File: config.mk
export PLATFORM = asap7
export DESIGN_NAME = fp32_sub_seq_flat
export DESIGN_NICKNAME = d
export VERILOG_FILES = /design/src/rtl/fp32_sub_seq_if.sv /design/src/rtl/fp32_sub_seq.sv /design/src/flat_wrapper.sv
export SDC_FILE = /design/constraint.sdc
export NUM_CORES = 1
export LEC_CHECK = 0
export ABC_AREA = 1
export ABC_CLOCK_PERIOD_IN_PS = 780
export BUFFER_PORTS_ARGS = -buffer_cell BUFx2_ASAP7_75t_R
export CAP_MARGIN = 20
export CORE_MARGIN = 1
export CORE_UTILIZATION = 30
export CORNER = WC
export DETAILED_ROUTE_END_ITERATION = 8
export SYNTH_ARGS = -nofsm -noshare
export SYNTH_HDL_FRONTEND = slang
export SYNTH_SLANG_ARGS = --single-unit
File: constraint.sdc
# times in ps, capacitances in fF
create_clock -name clk -period 780 [get_ports clk]
set_clock_uncertainty 20 [all_clocks]
set_input_delay 0 -clock clk [delete_from_list [all_inputs] [get_ports clk]]
set_output_delay 0 -clock clk [all_outputs]
set_load 1 [all_outputs]
File: src/rtl/fp32_sub_seq_if.sv
// Handshake bundle for the sequential FP32 subtractor.
//   in_valid/in_ready : operand handshake, a = minuend, b = subtrahend
//   out_valid/out_ready : result handshake, diff = a - b
// master modport is the producer/consumer side, slave modport is the subtractor.
interface fp32_sub_seq_if;
    logic        in_valid;
    logic        in_ready;
    logic [31:0] a;
    logic [31:0] b;
    logic        out_valid;
    logic        out_ready;
    logic [31:0] diff;

    modport master (
        output in_valid, a, b, out_ready,
        input  in_ready, out_valid, diff
    );

    modport slave (
        input  in_valid, a, b, out_ready,
        output in_ready, out_valid, diff
    );
endinterface

File: src/rtl/fp32_sub_seq.sv
// Multi-cycle FP32 subtractor (diff = a - b) for the neuron leak/decrement path.
// Arithmetic: truncating, hidden bit is 0 when the exponent field is 0, no NaN/Inf handling.
// Normalization runs iteratively, NORM_BITS single-bit steps per cycle.
// Ports:
//   clk : clock, rising edge
//   rst : synchronous active-high reset
//   bus : fp32_sub_seq_if.slave (in_valid/in_ready/a/b, out_valid/out_ready/diff)
// Build option: define FP_SUB_SAT_EN to saturate to +/- max finite when the
// add carry pushes the exponent to 255 or beyond; otherwise the exponent wraps mod 256.
module fp32_sub_seq #(
    parameter int unsigned NORM_BITS = 1  // 1, 2, 4 or 8
) (
    input logic           clk,
    input logic           rst,
    fp32_sub_seq_if.slave bus
);

`ifdef FP_SUB_SAT_EN
    localparam bit SatEn = 1'b1;
`else
    localparam bit SatEn = 1'b0;
`endif

    typedef enum logic [2:0] {StIdle, StAlign, StArith, StNorm, StPack, StDone} state_e;

    state_e      state_q, state_d;
    logic [31:0] a_q, a_d, b_q, b_d;
    logic [23:0] ma_q, ma_d, mb_q, mb_d;    // aligned magnitudes
    logic        sa_q, sa_d, sb_q, sb_d;    // sign of a, effective sign of b
    logic [7:0]  exp_q, exp_d;
    logic [23:0] man_q, man_d;
    logic        sign_q, sign_d;
    logic        done_q, done_d;            // skip normalization (zero or special)
    logic        ovf_q, ovf_d;              // carry pushed exponent to >= 255
    logic        special_q, special_d;
    logic [31:0] spec_res_q, spec_res_d;
    logic [31:0] diff_q, diff_d;

    logic [7:0]  ea, eb, ediff, ne;
    logic [23:0] ma, mb, nm;
    logic [24:0] sum;

    assign ea = a_q[30:23];
    assign eb = b_q[30:23];
    assign ma = {|ea, a_q[22:0]};
    assign mb = {|eb, b_q[22:0]};

    always_comb begin
        state_d    = state_q;
        a_d        = a_q;
        b_d        = b_q;
        ma_d       = ma_q;
        mb_d       = mb_q;
        sa_d       = sa_q;
        sb_d       = sb_q;
        exp_d      = exp_q;
        man_d      = man_q;
        sign_d     = sign_q;
        done_d     = done_q;
        ovf_d      = ovf_q;
        special_d  = special_q;
        spec_res_d = spec_res_q;
        diff_d     = diff_q;
        ediff      = '0;
        sum        = '0;
        nm         = man_q;
        ne         = exp_q;

        case (state_q)
            StIdle: begin
                if (bus.in_valid) begin
                    a_d     = bus.a;
                    b_d     = bus.b;
                    state_d = StAlign;
                end
            end
            StAlign: begin
                sa_d = a_q[31];
                sb_d = ~b_q[31];
                // Logical shift by >= 24 already yields zero.
                if (ea >= eb) begin
                    ediff = ea - eb;
                    exp_d = ea;
                    ma_d  = ma;
                    mb_d  = mb >> ediff;
                end else begin
                    ediff = eb - ea;
                    exp_d = eb;
                    ma_d  = ma >> ediff;
                    mb_d  = mb;
                end
                special_d  = 1'b0;
                spec_res_d = '0;
                if (b_q[30:0] == 31'd0) begin
                    special_d  = 1'b1;
                    spec_res_d = a_q;
                end else if (a_q[30:0] == 31'd0) begin
                    special_d  = 1'b1;
                    spec_res_d = {~b_q[31], b_q[30:0]};
                end
                state_d = StArith;
            end
            StArith: begin
                if (sa_q == sb_q) begin
                    sum    = {1'b0, ma_q} + {1'b0, mb_q};
                    sign_d = sa_q;
                end else if (ma_q >= mb_q) begin
                    sum    = {1'b0, ma_q - mb_q};
                    sign_d = sa_q;
                end else begin
                    sum    = {1'b0, mb_q - ma_q};
                    sign_d = sb_q;
                end
                done_d = special_q;
                ovf_d  = 1'b0;
                if (sum == 25'd0) begin
                    man_d  = '0;
                    exp_d  = '0;
                    sign_d = 1'b0;
                    done_d = 1'b1;
                end else if (sum[24]) begin
                    man_d = sum[24:1];
                    exp_d = exp_q + 8'd1;
                    ovf_d = (exp_q >= 8'd254);
                end else begin
                    man_d = sum[23:0];
                end
                state_d = StNorm;
            end
            StNorm: begin
                for (int unsigned i = 0; i < NORM_BITS; i++) begin
                    if (!done_q && !nm[23] && (ne != 8'd0)) begin
                        nm = nm << 1;
                        ne = ne - 8'd1;
                    end
                end
                man_d = nm;
                exp_d = ne;
                if (done_q || nm[23] || (ne == 8'd0)) begin
                    state_d = StPack;
                end
            end
            StPack: begin
                // Assemble and register the result word.
                if (special_q) begin
                    diff_d = spec_res_q;
                end else if (SatEn && ovf_q) begin
                    diff_d = sign_q ? 32'hFF7F_FFFF : 32'h7F7F_FFFF;
                end else begin
                    diff_d = {sign_q, exp_q, man_q[22:0]};
                end
                state_d = StDone;
            end
            StDone: begin
                if (bus.out_ready) begin
                    state_d = StIdle;
                end
            end
            default: state_d = StIdle;
        endcase
    end

    always_ff @(posedge clk) begin
        if (rst) begin
            state_q    <= StIdle;
            a_q        <= '0;
            b_q        <= '0;
            ma_q       <= '0;
            mb_q       <= '0;
            sa_q       <= 1'b0;
            sb_q       <= 1'b0;
            exp_q      <= '0;
            man_q      <= '0;
            sign_q     <= 1'b0;
            done_q     <= 1'b0;
            ovf_q      <= 1'b0;
            special_q  <= 1'b0;
            spec_res_q <= '0;
            diff_q     <= '0;
        end else begin
            state_q    <= state_d;
            a_q        <= a_d;
            b_q        <= b_d;
            ma_q       <= ma_d;
            mb_q       <= mb_d;
            sa_q       <= sa_d;
            sb_q       <= sb_d;
            exp_q      <= exp_d;
            man_q      <= man_d;
            sign_q     <= sign_d;
            done_q     <= done_d;
            ovf_q      <= ovf_d;
            special_q  <= special_d;
            spec_res_q <= spec_res_d;
            diff_q     <= diff_d;
        end
    end

    assign bus.in_ready  = (state_q == StIdle);
    assign bus.out_valid = (state_q == StDone);
    assign bus.diff      = diff_q;

endmodule

File: src/flat_wrapper.sv
// flat-port wrapper written by rule: the top's interface ports become plain ports
module fp32_sub_seq_flat 
#(
    parameter int unsigned NORM_BITS = 1                 
)
  (clk, rst, bus_in_valid, bus_a, bus_b, bus_out_ready, bus_in_ready, bus_out_valid, bus_diff);
  fp32_sub_seq_if bus_i ();
  input logic clk;
  input logic rst;
  input wire logic [$bits(bus_i.in_valid)-1:0] bus_in_valid;
  input wire logic [$bits(bus_i.a)-1:0] bus_a;
  input wire logic [$bits(bus_i.b)-1:0] bus_b;
  input wire logic [$bits(bus_i.out_ready)-1:0] bus_out_ready;
  output wire logic [$bits(bus_i.in_ready)-1:0] bus_in_ready;
  output wire logic [$bits(bus_i.out_valid)-1:0] bus_out_valid;
  output wire logic [$bits(bus_i.diff)-1:0] bus_diff;
  assign bus_i.in_valid = bus_in_valid;
  assign bus_i.a = bus_a;
  assign bus_i.b = bus_b;
  assign bus_i.out_ready = bus_out_ready;
  assign bus_in_ready = bus_i.in_ready;
  assign bus_out_valid = bus_i.out_valid;
  assign bus_diff = bus_i.diff;
  fp32_sub_seq #(.NORM_BITS(NORM_BITS)) u_core (.clk(clk), .rst(rst), .bus(bus_i));
endmodule
* Yosys cells after proc, flatten, opt, wreduce, memory -nomap -nowiden
Cells that the tools add are included.
** Cells by class
- Muxes and demuxes :: 29
- Divide/modulo/power cells :: 0
- Equality and inequality tests :: 11
- Multiply operators :: 0
- Reductions and logical operators :: 20
- Order comparisons :: 2
- Bitwise operators :: 1
- Shift operators :: 2
- Add/sub/neg operators :: 7
** Operator list (count)
- $mux W24 :: 7
- $mux W32 :: 3
- $logic_not A31 Y1 :: 2
- $mux W25 :: 2
- $pmux W24 S2 :: 1
- $shr A24 B8 Y24 :: 2
- $sub A24 B24 Y24 :: 2
- $mux W8 :: 5
- $add A24 B24 Y25 :: 1
- $logic_not A25 Y1 :: 1
- $ge A24 B24 Y1 :: 1
- $pmux W8 S3 :: 1
- $pmux W3 S6 :: 1
- $reduce_or A8 Y1 :: 2
- $sub A8 B8 Y8 :: 2
- $mux W3 :: 3
- $add A8 B1 Y8 const B :: 1
- $ge A8 B8 Y1 :: 1
- $logic_not A8 Y1 :: 1
- $reduce_bool A8 Y1 :: 1
- $sub A8 B1 Y8 const B :: 1
- $eq A3 B2 Y1 const B :: 2
- $eq A3 B3 Y1 const B :: 2
- $mux W1 :: 6
- 14 further kinds :: 21
** Word-level totals
- Memories :: 0
- Input port bits :: 68
- Word-level logic and storage cells :: 87
- Bits in writable memories :: 0
- Memory bits (read-only) :: 0
- Bits in registers :: 216
- Bits in latches :: 0
- Output and inout port bits :: 34

* Depth between registers and ports, before layout
Gate-level depths: netlist of the first run.
- Depth after elaboration :: 9
- Mapped depth :: 21

* Worst setup path after synthesis of the first run
No wires, ideal clock.
- Path type :: register to register
- Start :: reg u_core.mb_q[1]
- End :: reg u_core.exp_q[0]
- Required time :: 730.1 ps
- Cell stages (with the launch flop) :: 21
- Buffers on the path :: 2
- Setup time :: 29.9 ps
- Data arrival time :: 784.5 ps
- Slack :: -54.4 ps
- Path through :: DFFHQNx1 > BUFx2 > INVx1 > FAx1 > INVx1 > OAI21x1 > AOI21x1 > NOR2x2 > INVx2 > NAND2x1 > BUFx3 > AOI21x1 > AOI21x1 > OAI21x1 > NOR2x1 > NAND2x1 > NOR3x1 > NAND2x1 > AOI21x1 > NAND2x1 > AOI21x1
** On the way
- Word-level cells in the longest chain between the ends :: 7
- Elaborated cells between the ends (all ways) :: 12
- Those cells by class :: add/sub (3); order compare (1); eq/ne (1); mux (5); reduce/logical (2)
** RTL lines
- from (decl) :: line fp32_sub_seq.sv:28 : logic [23:0] ma_q, ma_d, mb_q, mb_d;
- from (signal assigned) :: line fp32_sub_seq.sv:185 : mb_q <= mb_d;
- $sub A24 B24 Y24, or another cell as far along :: line fp32_sub_seq.sv:111 : sum = {1'b0, mb_q - ma_q};
- $mux W24 :: line fp32_sub_seq.sv:107 : end else if (ma_q >= mb_q) begin
- $mux W25 (*) :: line fp32_sub_seq.sv:104 : if (sa_q == sb_q) begin
- $mux W25 (*) :: line fp32_sub_seq.sv:69 : case (state_q)
- $logic_not A25 Y1 :: line fp32_sub_seq.sv:116 : if (sum == 25'd0) begin
- $mux W8 / $ne A3 B1 Y1 (equally long branches)
- $pmux W8 S3 / $reduce_and A2 Y1 (equally long branches)
- to (signal assigned) :: line fp32_sub_seq.sv:188 : exp_q <= exp_d;
- to (decl) :: line fp32_sub_seq.sv:30 : logic [7:0] exp_q, exp_d;
Every way passes the cells marked *; elsewhere a longest branch is shown, timed or not. The select of a mux whose other input is x is not followed.
A chain may end at the register's enable or synchronous reset.

* Final worst setup path of the first run
- Start :: reg u_core.ma_q[5]
- End :: reg u_core.exp_q[2]
** On the way
- Word-level cells in the longest chain between the ends :: 7
- Elaborated cells between the ends (all ways) :: 12
- Those cells by class :: add/sub (3); order compare (1); eq/ne (1); mux (5); reduce/logical (2)
** RTL lines
- from (decl) :: line fp32_sub_seq.sv:28
- from (signal assigned) :: line fp32_sub_seq.sv:184 : ma_q <= ma_d;
- $sub A24 B24 Y24, or another cell as far along :: line fp32_sub_seq.sv:111
- $mux W24 :: line fp32_sub_seq.sv:107
- $mux W25 (*) :: line fp32_sub_seq.sv:104
- $mux W25 (*) :: line fp32_sub_seq.sv:69
- $logic_not A25 Y1 :: line fp32_sub_seq.sv:116
- $mux W8 / $ne A3 B1 Y1 (equally long branches)
- $pmux W8 S3 / $reduce_and A2 Y1 (equally long branches)
Marked as above.

==> results.md, run 1 <==
* Inst Count DP at 3359
* CTS tree: built
* DP HPWL at 7.95 mm
* Maximum clock rate at 1270 MHz
* Die height at 35.1 microns
* Synth top cells by count: NAND2x1, INVx1, OAI21x1
* Root buffer cell: BUFx8
* Failing checks: setup timing
* Top post-synthesis cells by area: DFFHQNx1, OAI21x1, NAND2x1
* Fraction of registers with async set/reset at 0%
* Clock-pin slew on the worst setup and hold paths at 23 ps
* WHS Path Cells at 6
* Ant. Diodes at 0
* Final setup fails at 8
* Synth-to-layout area growth at 16.9%
* Hold WC Path Type: input pin to register
* Total Routed Length at 10.0 mm
* Worst setup EP type: register
* WP buf/inv at 6
* Final instance area at 384 sq um
* Port buffer count at 101
* Worst setup margin at -4.78 ps
* Synth Flop Type: DFFHQNx1
* Die area at 1230 sq um
* Area after DPL at 345 sq um
* Power per cell area at 7970 nW/um^2
* Reg area at 63.0 sq um
* Critical path startpoint category: register
* Cell variety after synth at 37
* Levels on crit path at 23
* # fillers at 5067
* First-pass GRT wire length at 14.5 mm
* Starting Density at 30.2%
* Netlist area before placement at 329 sq um
* Design Power at 3060 uW
* Critical setup path kind: register to register
* Starting DRT DRC Count at 493
* Post-synth top area share at 19.2%
* Worst-Margin Slew at 276 ps
* Crit path DAT at 853 ps
* Total track usage at 9.51%
* Clock buffer depth at 3
* Row count at 122
* Nets at 3557
* Non-Filler Instances at 3799
* CTS Buf Count at 15
* Number of global-route vias before repair at 24800
* Routability Congestion at 0.668
* Ratio of cells with drive above 1 in the final layout at 37.2%
* Mapped Cells at 2972
* RSZ-0062 raised after global routing: yes
* Slowest cell on the critical path: DFFHQNx1
* DR vias at 28200
* # clock sinks at 216
* Count leader, synth: NAND2x1
* Seq cells post-synth at 216
* Synth Warn # at 1
* Critical Path Fanout Max at 8
* Post-synthesis sequential area ratio at 19.2%
* Avg Inst Size Synth at 0.111 sq um
* H-tree depth at 1
* Final hold vios at 0
* Largest net degree at the start of global routing at 81
* WL/cell at 2.64 microns
* Core Area at 1090 sq um
* Clk Latency, worst-skew pair at 126 ps
* Max Cap Viol at 0
* Leak at 4.57 uW
* Gr ovfl total at 0
* Final antenna-violating net count at 0
* Drt pass-1 iters at 4
* Via density at 7.43
* Largest area contributor in the netlist: DFFHQNx1
* Tmin final at 785 ps
* Reg2Reg Depth at 23
* Status: complete, but fails checks
* DP Worst Slack at -36.8 ps
* Max Slew Vio Count at 0
* Syn Nets at 3045
* CP peak stage delay at 100 ps
* Final period util at 101%
* Die Width at 35.1 microns
* Maximum vdd drop at 3380 uV
* # IOs at 102
* CP Cell Sequence: BUFx3, XNOR2x2, NAND2x2, NOR2x1, AOI21x1, NOR2x2, INVx2, NAND2x2, BUFx12f, BUFx12f, BUFx3, NOR2x1, NOR2x1, AOI21x1, NAND2x1, NOR2x1, NAND2x1, NOR3x1, NAND2x1, AOI21x1, BUFx6f, NAND2x1, AOI21x1
* Slew HR at 13.6%
* Delay-heaviest family, CP: simple AND/OR/NAND/NOR gates
* CP Data Required Time at 848 ps
* Drt drc at 0
* Multi-input gate area at 233 sq um
* TNS Setup at -27.7 ps
## power by group
group          internal, uW  switching [uW]  leakage, uW  total, uW
logic                   978            1460         3.88       2440
registers               353            65.1        0.582        418
clock network           104            97.6        0.110        202
total                  1430            1620         4.57       3060
## state kept, by name (all words and copies together), names as in the netlist, 8 cells and up
signal and count:
u_core.a_q 32, u_core.b_q 32, u_core.bus.diff 32, u_core.exp_q 8, u_core.ma_q 24, u_core.man_q 24
u_core.mb_q 24, u_core.spec_res_q 32
## layout make-up
| class | count | area share (%) |
|---|---|---|
| multi-input cells | 2166 | 60.7 |
| clock buffers | 23 | 1.31 |
| clock inverters | 3 | 0.0873 |
| well taps | 306 | 2.32 |
| flip-flops and latches | 216 | 16.4 |
| inverters | 323 | 3.79 |
| repair buffers | 762 | 15.3 |
## per-layer routing
metal,routed length [microns],part of all wire [%],track usage (%),vias to the layer above
M2,3980,40,23.5,15500
M4,1030,10,2.17,153
M1,-,-,-,10900
M6,9,0.090,0,0
M5,182,1.8,1.21,12
M7,0,0,0,-
M3,4820,48,19.1,1648
## cell families after synthesis
group	share of synthesized area, %
AO/OA/AOI/OAI	38.6
XOR/XNOR	4.44
adder cells (fa/ha/maj)	0.869
buffers and inverters	10.5
flip-flops	19.2
AND/OR/NAND/NOR	26.5
## stage by stage
| stage | utilization [%] | hold WS (ps) |
|---|---|---|
| final | 35.3 | 12.5 |
| after CTS | 34.5 | 4.67 |
| after global placement | 31.7 | 28.4 |
| after floorplan | - | 3.10 |
| after detailed placement | 31.7 | 29.4 |
| after global routing | 35.3 | 9.75 |
## cells in the final DEF (no fill, tap or decap), drive strengths merged, types with 6 or more instances in the layout
| cell | count |
|---|---|
| AND2 | 68 |
| AND3 | 51 |
| AND4 | 15 |
| AND5 | 6 |
| AO21 | 205 |
| AO221 | 8 |
| AOI21 | 287 |
| AOI221 | 45 |
| BUF | 785 |
| DFFHQN | 216 |
| INV | 326 |
| MAJ | 14 |
| NAND2 | 387 |
| NAND3 | 39 |
| NOR2 | 297 |
| NOR3 | 17 |
| OA21 | 178 |
| OA211 | 88 |
| OAI21 | 299 |
| OR3 | 46 |
| XNOR2 | 21 |
| XOR2 | 70 |
## worst paths after layout
path                    startpoint               endpoint  slack, ps
min                      bus_a[28]         u_core.a_q[28]         12
max reg2reg         u_core.ma_q[5]        u_core.exp_q[2]         -5
min reg2reg  u_core.spec_res_q[24]  u_core.spec_res_q[24]         72
max                 u_core.ma_q[5]        u_core.exp_q[2]         -5
## worst min-delay path, cell delays in order
cell and delay, ps:
BUFx2 19, BUFx2 23, BUFx2 25, BUFx2 26
OA211x2 36, BUFx2 25
## what timing repair did
action / CTS / global route
resized for setup: 2 / 63
gates cloned: 0 / 4
pin swaps: 4 / 50
hold buffers: 331 / 0
hold endpoints to repair: 98 / 0
setup buffers: 10 / 69
endpoints found under the setup margin: 12 / 32
Note: power is estimated with default switching activity, not from simulation.
==> inputs of run 2 (changes only) <==
--- a/config.mk
+++ b/config.mk
@@ -5,7 +5,7 @@
 export SDC_FILE = /design/constraint.sdc
 export NUM_CORES = 1
 export LEC_CHECK = 0
-export ABC_AREA = 1
+export ABC_AREA = 0
 export ABC_CLOCK_PERIOD_IN_PS = 780
 export BUFFER_PORTS_ARGS = -buffer_cell BUFx2_ASAP7_75t_R
 export CAP_MARGIN = 20
==> run 2 against run 1 <==
  * The run still ends with setup timing unresolved
  * Design area shrank 8.5%
  * Critical path depth down 8
  * Non-clock buffer count grew 122
  * First-iteration DRC count is 50% higher
  * Sequential share of layout area up 1.5 points
  * Hold slack worse by 6.6 ps
  * Clock-buffer cell count decreased by 2
  * Global-route usage barely moved
  * Sequential cell count unchanged
  * Final cell count down 12%
  * Synthesized cell count down 18%
  * Critical path type unchanged
  * Largest power group unchanged
==> results.md, run 2 <==
* Critical setup path kind: register to register
* Clock buffer depth at 3
* Area after DPL at 318 sq um
* M4 Wirelength at 836 microns
* Clock group share of total power at 9.6%
* Gr ovfl total at 0
* Final hold vios at 0
* Reg2reg setup slack at -156 ps
* Maximum clock rate at 1070 MHz
* M4 usage at 1.52%
* Drt drc at 0
* XOR/XNOR share of the synthesized area at 3.47%
* Max Cap Viol at 0
* Failing checks: setup timing
* Synth-to-layout area growth at 22.0%
* RSZ-0062 raised after global routing: yes
* Hold WC Path Type: input pin to register
* Worst setup EP type: register
* Fraction of registers with async set/reset at 0%
* Power per cell area at 6480 nW/um^2
* # clock sinks at 216
* Ratio of cells with drive above 1 in the final layout at 54.1%
* Count leader, synth: BUFx2
* Avg Inst Size Synth at 0.118 sq um
* Internal power at 1290 uW
* Status: complete, but fails checks
* Worst setup margin at -156 ps
* Sequential Power Share at 17.4%
* # IOs at 102
* Non-Filler Instances at 3355
* Worst-Margin Slew at 265 ps
* Simple logic cell fraction of the synthesized area at 23.5%
* Clock-pin slew on the worst setup and hold paths at 24 ps
* Row count at 114
* Die Width at 33.0 microns
* Design Power at 2280 uW
* WL/cell at 2.65 microns
* Starting Density at 30.3%
* Crit path DAT at 1027 ps
* Post-synth top area share at 21.9%
* Max Slew Vio Count at 0
* Reg2Reg Depth at 15
* Switching share of power at 43.4%
* Die height at 33.0 microns
* DR vias at 26200
* R2r startpoint: u_core.mb_q[19]
* Synth Flop Type: DFFHQNx1
* Final antenna-violating net count at 0
* Seq cells post-synth at 216
* DRT M2 WL at 3.51 mm
* Top post-synthesis cells by area: DFFHQNx1, OA211x2, BUFx2
* Starting DRT DRC Count at 739
* Via density at 7.80
* CTS tree: built
* Routability Congestion at 0.614
* Synth Warn # at 1
* Cell variety after synth at 47
* Hold Startpoint: bus_a[24]
* Post-synthesis compound-gate area fraction at 38.7%
* Syn Nets at 2523
* Tmin final at 936 ps
* DP HPWL at 6.72 mm
* Number of global-route vias before repair at 22500
* Nets at 3133
* Ant. Diodes at 0
* Clk Latency, worst-skew pair at 125 ps
* Share of total power in combinational logic at 73.0%
* CTS Buf Count at 16
* Largest family of logic cells by synthesized area: compound AO/OA/AOI/OAI gates
* Root buffer cell: BUFx8
* Largest area contributor in the netlist: DFFHQNx1
* H-tree depth at 1
* Largest net degree at the start of global routing at 90
* Port buffer count at 101
* CP Data Required Time at 872 ps
* Final period util at 120%
* Post-synthesis adder-cell area fraction at 2.04%
* Slew HR at 17.3%
* R2R Path End: u_core.exp_q[6]
* Hold Path Sink: u_core.a_q[24]
* Maximum vdd drop at 2400 uV
* DP Worst Slack at -158 ps
* Total track usage at 9.50%
* Fin util at 36.9%
* Drt pass-1 iters at 4
* Commonest non-fill, non-tap cells in the layout: BUFx2, OA211x2, DFFHQNx1, AO21x1, INVx1
* Synth top cells by count: BUFx2, OA211x2, DFFHQNx1
* Post-synthesis sequential area ratio at 21.9%
* Sw power at 989 uW
* # fillers at 4507
* Inst Count DP at 2995
* WL M3 at 4.33 mm
* M3 Resource Use GR at 19.7%
* Critical path startpoint category: register
* Netlist area before placement at 288 sq um
* Most common cell after layout, fill and taps aside: BUFx2
* Final instance area at 351 sq um
* Top Usage Layer GRT: M2
* Die area at 1090 sq um
* First-pass GRT wire length at 13.0 mm
* Core Area at 952 sq um
* Critical Path Fanout Max at 9
* WHS Path Cells at 6
* Final setup fails at 52
* Leak at 4.43 uW
* M2 Use GR at 23.3%
* Total Routed Length at 8.89 mm
* Mapped Cells at 2450
## run 2: changes by cell type after synthesis, moves of 58 or more
cell and change:
OAI21x1 -248, NOR2x1 -223, NAND2x1 -209, AOI21x1 -196
OA211x2 +139, INVx1 -137, AND2x2 +101, OA21x2 -101
OR2x2 +74, AOI211x1 +63, XOR2x2 -58
## run 2: area by class of cell
| type | count | area [sq um] | share of cell area, % |
|---|---|---|---|
| multi-input combinational | 1758 | 196 | 55.9 |
| timing repair buffer | 884 | 68.8 | 19.6 |
| sequential | 216 | 63.0 | 17.9 |
| tap | 286 | 8.34 | 2.37 |
| inverter | 184 | 8.21 | 2.34 |
| clock buffer | 21 | 5.35 | 1.52 |
| clock inverter | 6 | 1.27 | 0.361 |
## run 2: worst max-delay path by stage
stage / from / to / slack, ps / cells past startpoint
detailed placement: u_core.ma_q[1] / u_core.exp_q[6] / -158 / 15
global route: u_core.ma_q[0] / u_core.exp_q[6] / -173 / 18
CTS: u_core.ma_q[1] / u_core.exp_q[6] / -151 / 15
finish: u_core.mb_q[19] / u_core.exp_q[6] / -156 / 15
floorplan: u_core.mb_q[1] / u_core.exp_q[3] / -174 / 17
global placement: u_core.ma_q[1] / u_core.exp_q[7] / -151 / 15
## run 2: repair_timing
action,CTS,global route
pin swaps,52,43
setup endpoints to repair,72,73
setup buffers,34,16
endpoints found under the hold margin,123,0
hold buffers,283,0
gates cloned,5,0
## run 2: cell families after synthesis
| group | count (synthesis) |
|---|---|
| flops | 216 |
| fa+ha+maj | 42 |
| simple gates | 739 |
| xor+xnor | 62 |
| compound gates | 911 |
| buf+inv | 480 |
## run 2: routing by layer
metal	part of all wire, %	up-vias
M3	49	1671
M4	9.4	163
M2	39	14300
M1	-	9984
M6	0	0
M7	0	-
M5	2.4	0
## run 2: worst max-delay path, cell delays in order (launching register included)
cell and delay, ps:
DFFHQNx1 99, BUFx3 42, AO22x1 44, AO32x1 61
AO22x2 61, BUFx2 60, AND3x1 41, OR3x1 45
AO21x1 33, OA211x2 58, OR5x1 59, OR5x1 96
AO221x2 76, BUFx6f 40, AO21x1 34, AO32x1 48
## run 2: power by group through the flow
stage                     logic (uW)  clock network, uW  registers [uW]
final                           1660                219             397
after CTS                       1630                220             395
after global placement          1550                  0             403
after global routing            1720                228             399
after floorplan                 1210                  0             388
after detailed placement        1550                  0             403
## run 2: metrics by stage
stage               setup TNS, ps  hold WS, ps
floorplan                   -3083         21.9
global placement            -3928         35.7
detailed placement          -4088         36.0
CTS                         -4181        0.481
global route                -4667         1.20
finish                      -3650         5.85
==> inputs of run 3 (changes only) <==
--- a/config.mk
+++ b/config.mk
@@ -13,6 +13,7 @@
 export CORE_UTILIZATION = 30
 export CORNER = WC
 export DETAILED_ROUTE_END_ITERATION = 8
+export SKIP_LAST_GASP = 1
 export SYNTH_ARGS = -nofsm -noshare
 export SYNTH_HDL_FRONTEND = slang
 export SYNTH_SLANG_ARGS = --single-unit
==> run 3 against run 2 <==
  * The run still ends with setup timing unresolved
  * Wire length grew 0.25%
  * Largest power group unchanged
  * Setup slack lost 4.3 ps
  * Sequential cell count stayed put
  * Highest routed layer unchanged
  * First-iteration DRC count fell by 6.2%
  * Critical path type unchanged
  * Clock-buffer cell count unchanged
  * Non-clock buffer count increased by 1
  * Sequential power hardly changed
  * Final cell count barely moved
  * Critical path depth did not move
==> results.md, run 3 (same netlist as run 2, synthesis figures left out) <==
* Status: complete, but fails checks
* Failing checks: setup timing
* Max Slew Vio Count at 0
* Hold Startpoint: bus_a[24]
* Die Width at 33.0 microns
* Clk Latency, worst-skew pair at 126 ps
* WHS Path Cells at 6
* Largest net degree at the start of global routing at 90
* # fillers at 4504
* Area after DPL at 318 sq um
* H-tree depth at 1
* Maximum clock rate at 1060 MHz
* R2R Path End: u_core.exp_q[6]
* # IOs at 102
* Crit path DAT at 1031 ps
* # clock sinks at 216
* DP Worst Slack at -158 ps
* Routability Congestion at 0.614
* Total Routed Length at 8.91 mm
* WL M3 at 4.35 mm
* CTS Buf Count at 16
* Reg2reg setup slack at -160 ps
* Die area at 1090 sq um
* Number of global-route vias before repair at 22400
* Tmin final at 940 ps
* Core Area at 952 sq um
* DP HPWL at 6.72 mm
* Starting Density at 30.3%
* Final period util at 121%
* Row count at 114
* RSZ-0062 raised after global routing: yes
* Total track usage at 9.49%
* Hold Path Sink: u_core.a_q[24]
* Max Cap Viol at 0
* Commonest non-fill, non-tap cells in the layout: BUFx2, OA211x2, DFFHQNx1, AO21x1, INVx1
* WL/cell at 2.66 microns
* Final instance area at 351 sq um
* DRT M2 WL at 3.54 mm
* Synth-to-layout area growth at 21.9%
* R2r startpoint: u_core.mb_q[19]
* Critical setup path kind: register to register
* DR vias at 26200
* Power per cell area at 6480 nW/um^2
* TNS Setup at -3778 ps
* Starting DRT DRC Count at 693
* Final antenna-violating net count at 0
* Clock-pin slew on the worst setup and hold paths at 24 ps
* Clock buffer depth at 3
* Via density at 7.80
* Critical path startpoint category: register
* Slowest cell on the critical path: DFFHQNx1
* Worst setup margin at -160 ps
* Multi-input gate area at 196 sq um
* Worst hold slack at 5.56 ps
* Worst-Margin Slew at 282 ps
* M4 Wirelength at 812 microns
* Hold WC Path Type: input pin to register
* Most common cell after layout, fill and taps aside: BUFx2
* Final setup fails at 53
* Worst setup EP type: register
* Nets at 3134
* Final hold vios at 0
* Maximum vdd drop at 2400 uV
* Design Power at 2280 uW
* Ant. Diodes at 0
* Gr ovfl total at 0
* First-pass GRT wire length at 13.0 mm
* Drt pass-1 iters at 4
* CP peak stage delay at 99 ps
* Reg2Reg Depth at 15
* Port buffer count at 101
* CP Cell Sequence: BUFx3, AO22x1, AO32x1, AO22x2, BUFx2, AND3x1, OR3x1, AO21x1, OA211x2, OR5x1, OR5x1, AO221x2, BUFx6f, AO21x1, AO32x1
* Reg area at 63.0 sq um
* Drt drc at 0
* Critical Path Fanout Max at 9
* Root buffer cell: BUFx8
* CP Data Required Time at 871 ps
* Ratio of cells with drive above 1 in the final layout at 54.1%
* Leak at 4.42 uW
* Slew HR at 11.9%
* Die height at 33.0 microns
* CTS tree: built
-- run 3: cell types whose count changed in the layout (fill, tap and decap cells not counted), sizes merged --
cell	change
BUF	+1
-- run 3: repair_timing --
action                     CTS  global route
setup endpoints to repair   72            73
hold endpoints to repair   123             0
setup buffers               34            17
pin swaps                   50            43
hold buffers               283             0
cloned                       5             0
-- run 3: cell type report --
class / instances / share of cell area [%]
Timing Repair Buffer: 885 / 19.6
Inverter: 184 / 2.34
Clock buffer: 21 / 1.52
Sequential cell: 216 / 17.9
Multi-Input combinational cell: 1758 / 55.9
Clock inverter: 6 / 0.361
Tap cell: 286 / 2.37
-- run 3: critical path: cells and delay by family, from the launching register on --
family / cells / cell delay (ps)
compound gates: 8 / 419
buf+inv: 3 / 142
flops: 1 / 99
simple gates: 4 / 243
-- run 3: where the power goes --
group          internal (uW)  switching (uW)  leakage [uW]  total, uW
combinational            826             831          3.71       1660
clock                    116             103         0.126        219
sequential               341            55.6         0.581        397
-- run 3: worst max-delay path by stage --
| stage | from | cells after the start | to |
|---|---|---|---|
| floorplan | u_core.mb_q[1] | 17 | u_core.exp_q[3] |
| global placement | u_core.ma_q[1] | 15 | u_core.exp_q[7] |
| detailed placement | u_core.ma_q[1] | 15 | u_core.exp_q[6] |
| finish | u_core.mb_q[19] | 15 | u_core.exp_q[6] |
| global route | u_core.ma_q[0] | 18 | u_core.exp_q[6] |
| CTS | u_core.ma_q[1] | 15 | u_core.exp_q[6] |
-- run 3: layer usage --
layer,up-vias,share of wire (%),GRT usage [%]
M6,0,0,0
M7,-,0,0
M5,0,2.3,1.36
M2,14400,40,23.3
M3,1660,49,19.6
M1,9986,-,-
M4,154,9.1,1.52
-- run 3: through the flow --
stage | cells | utilization (%)
after floorplan | 2450 | -
after global placement | 2995 | 33.4
after detailed placement | 2995 | 33.4
after CTS | 3344 | 36.7
after global routing | 3356 | 36.9
final | 3356 | 36.9
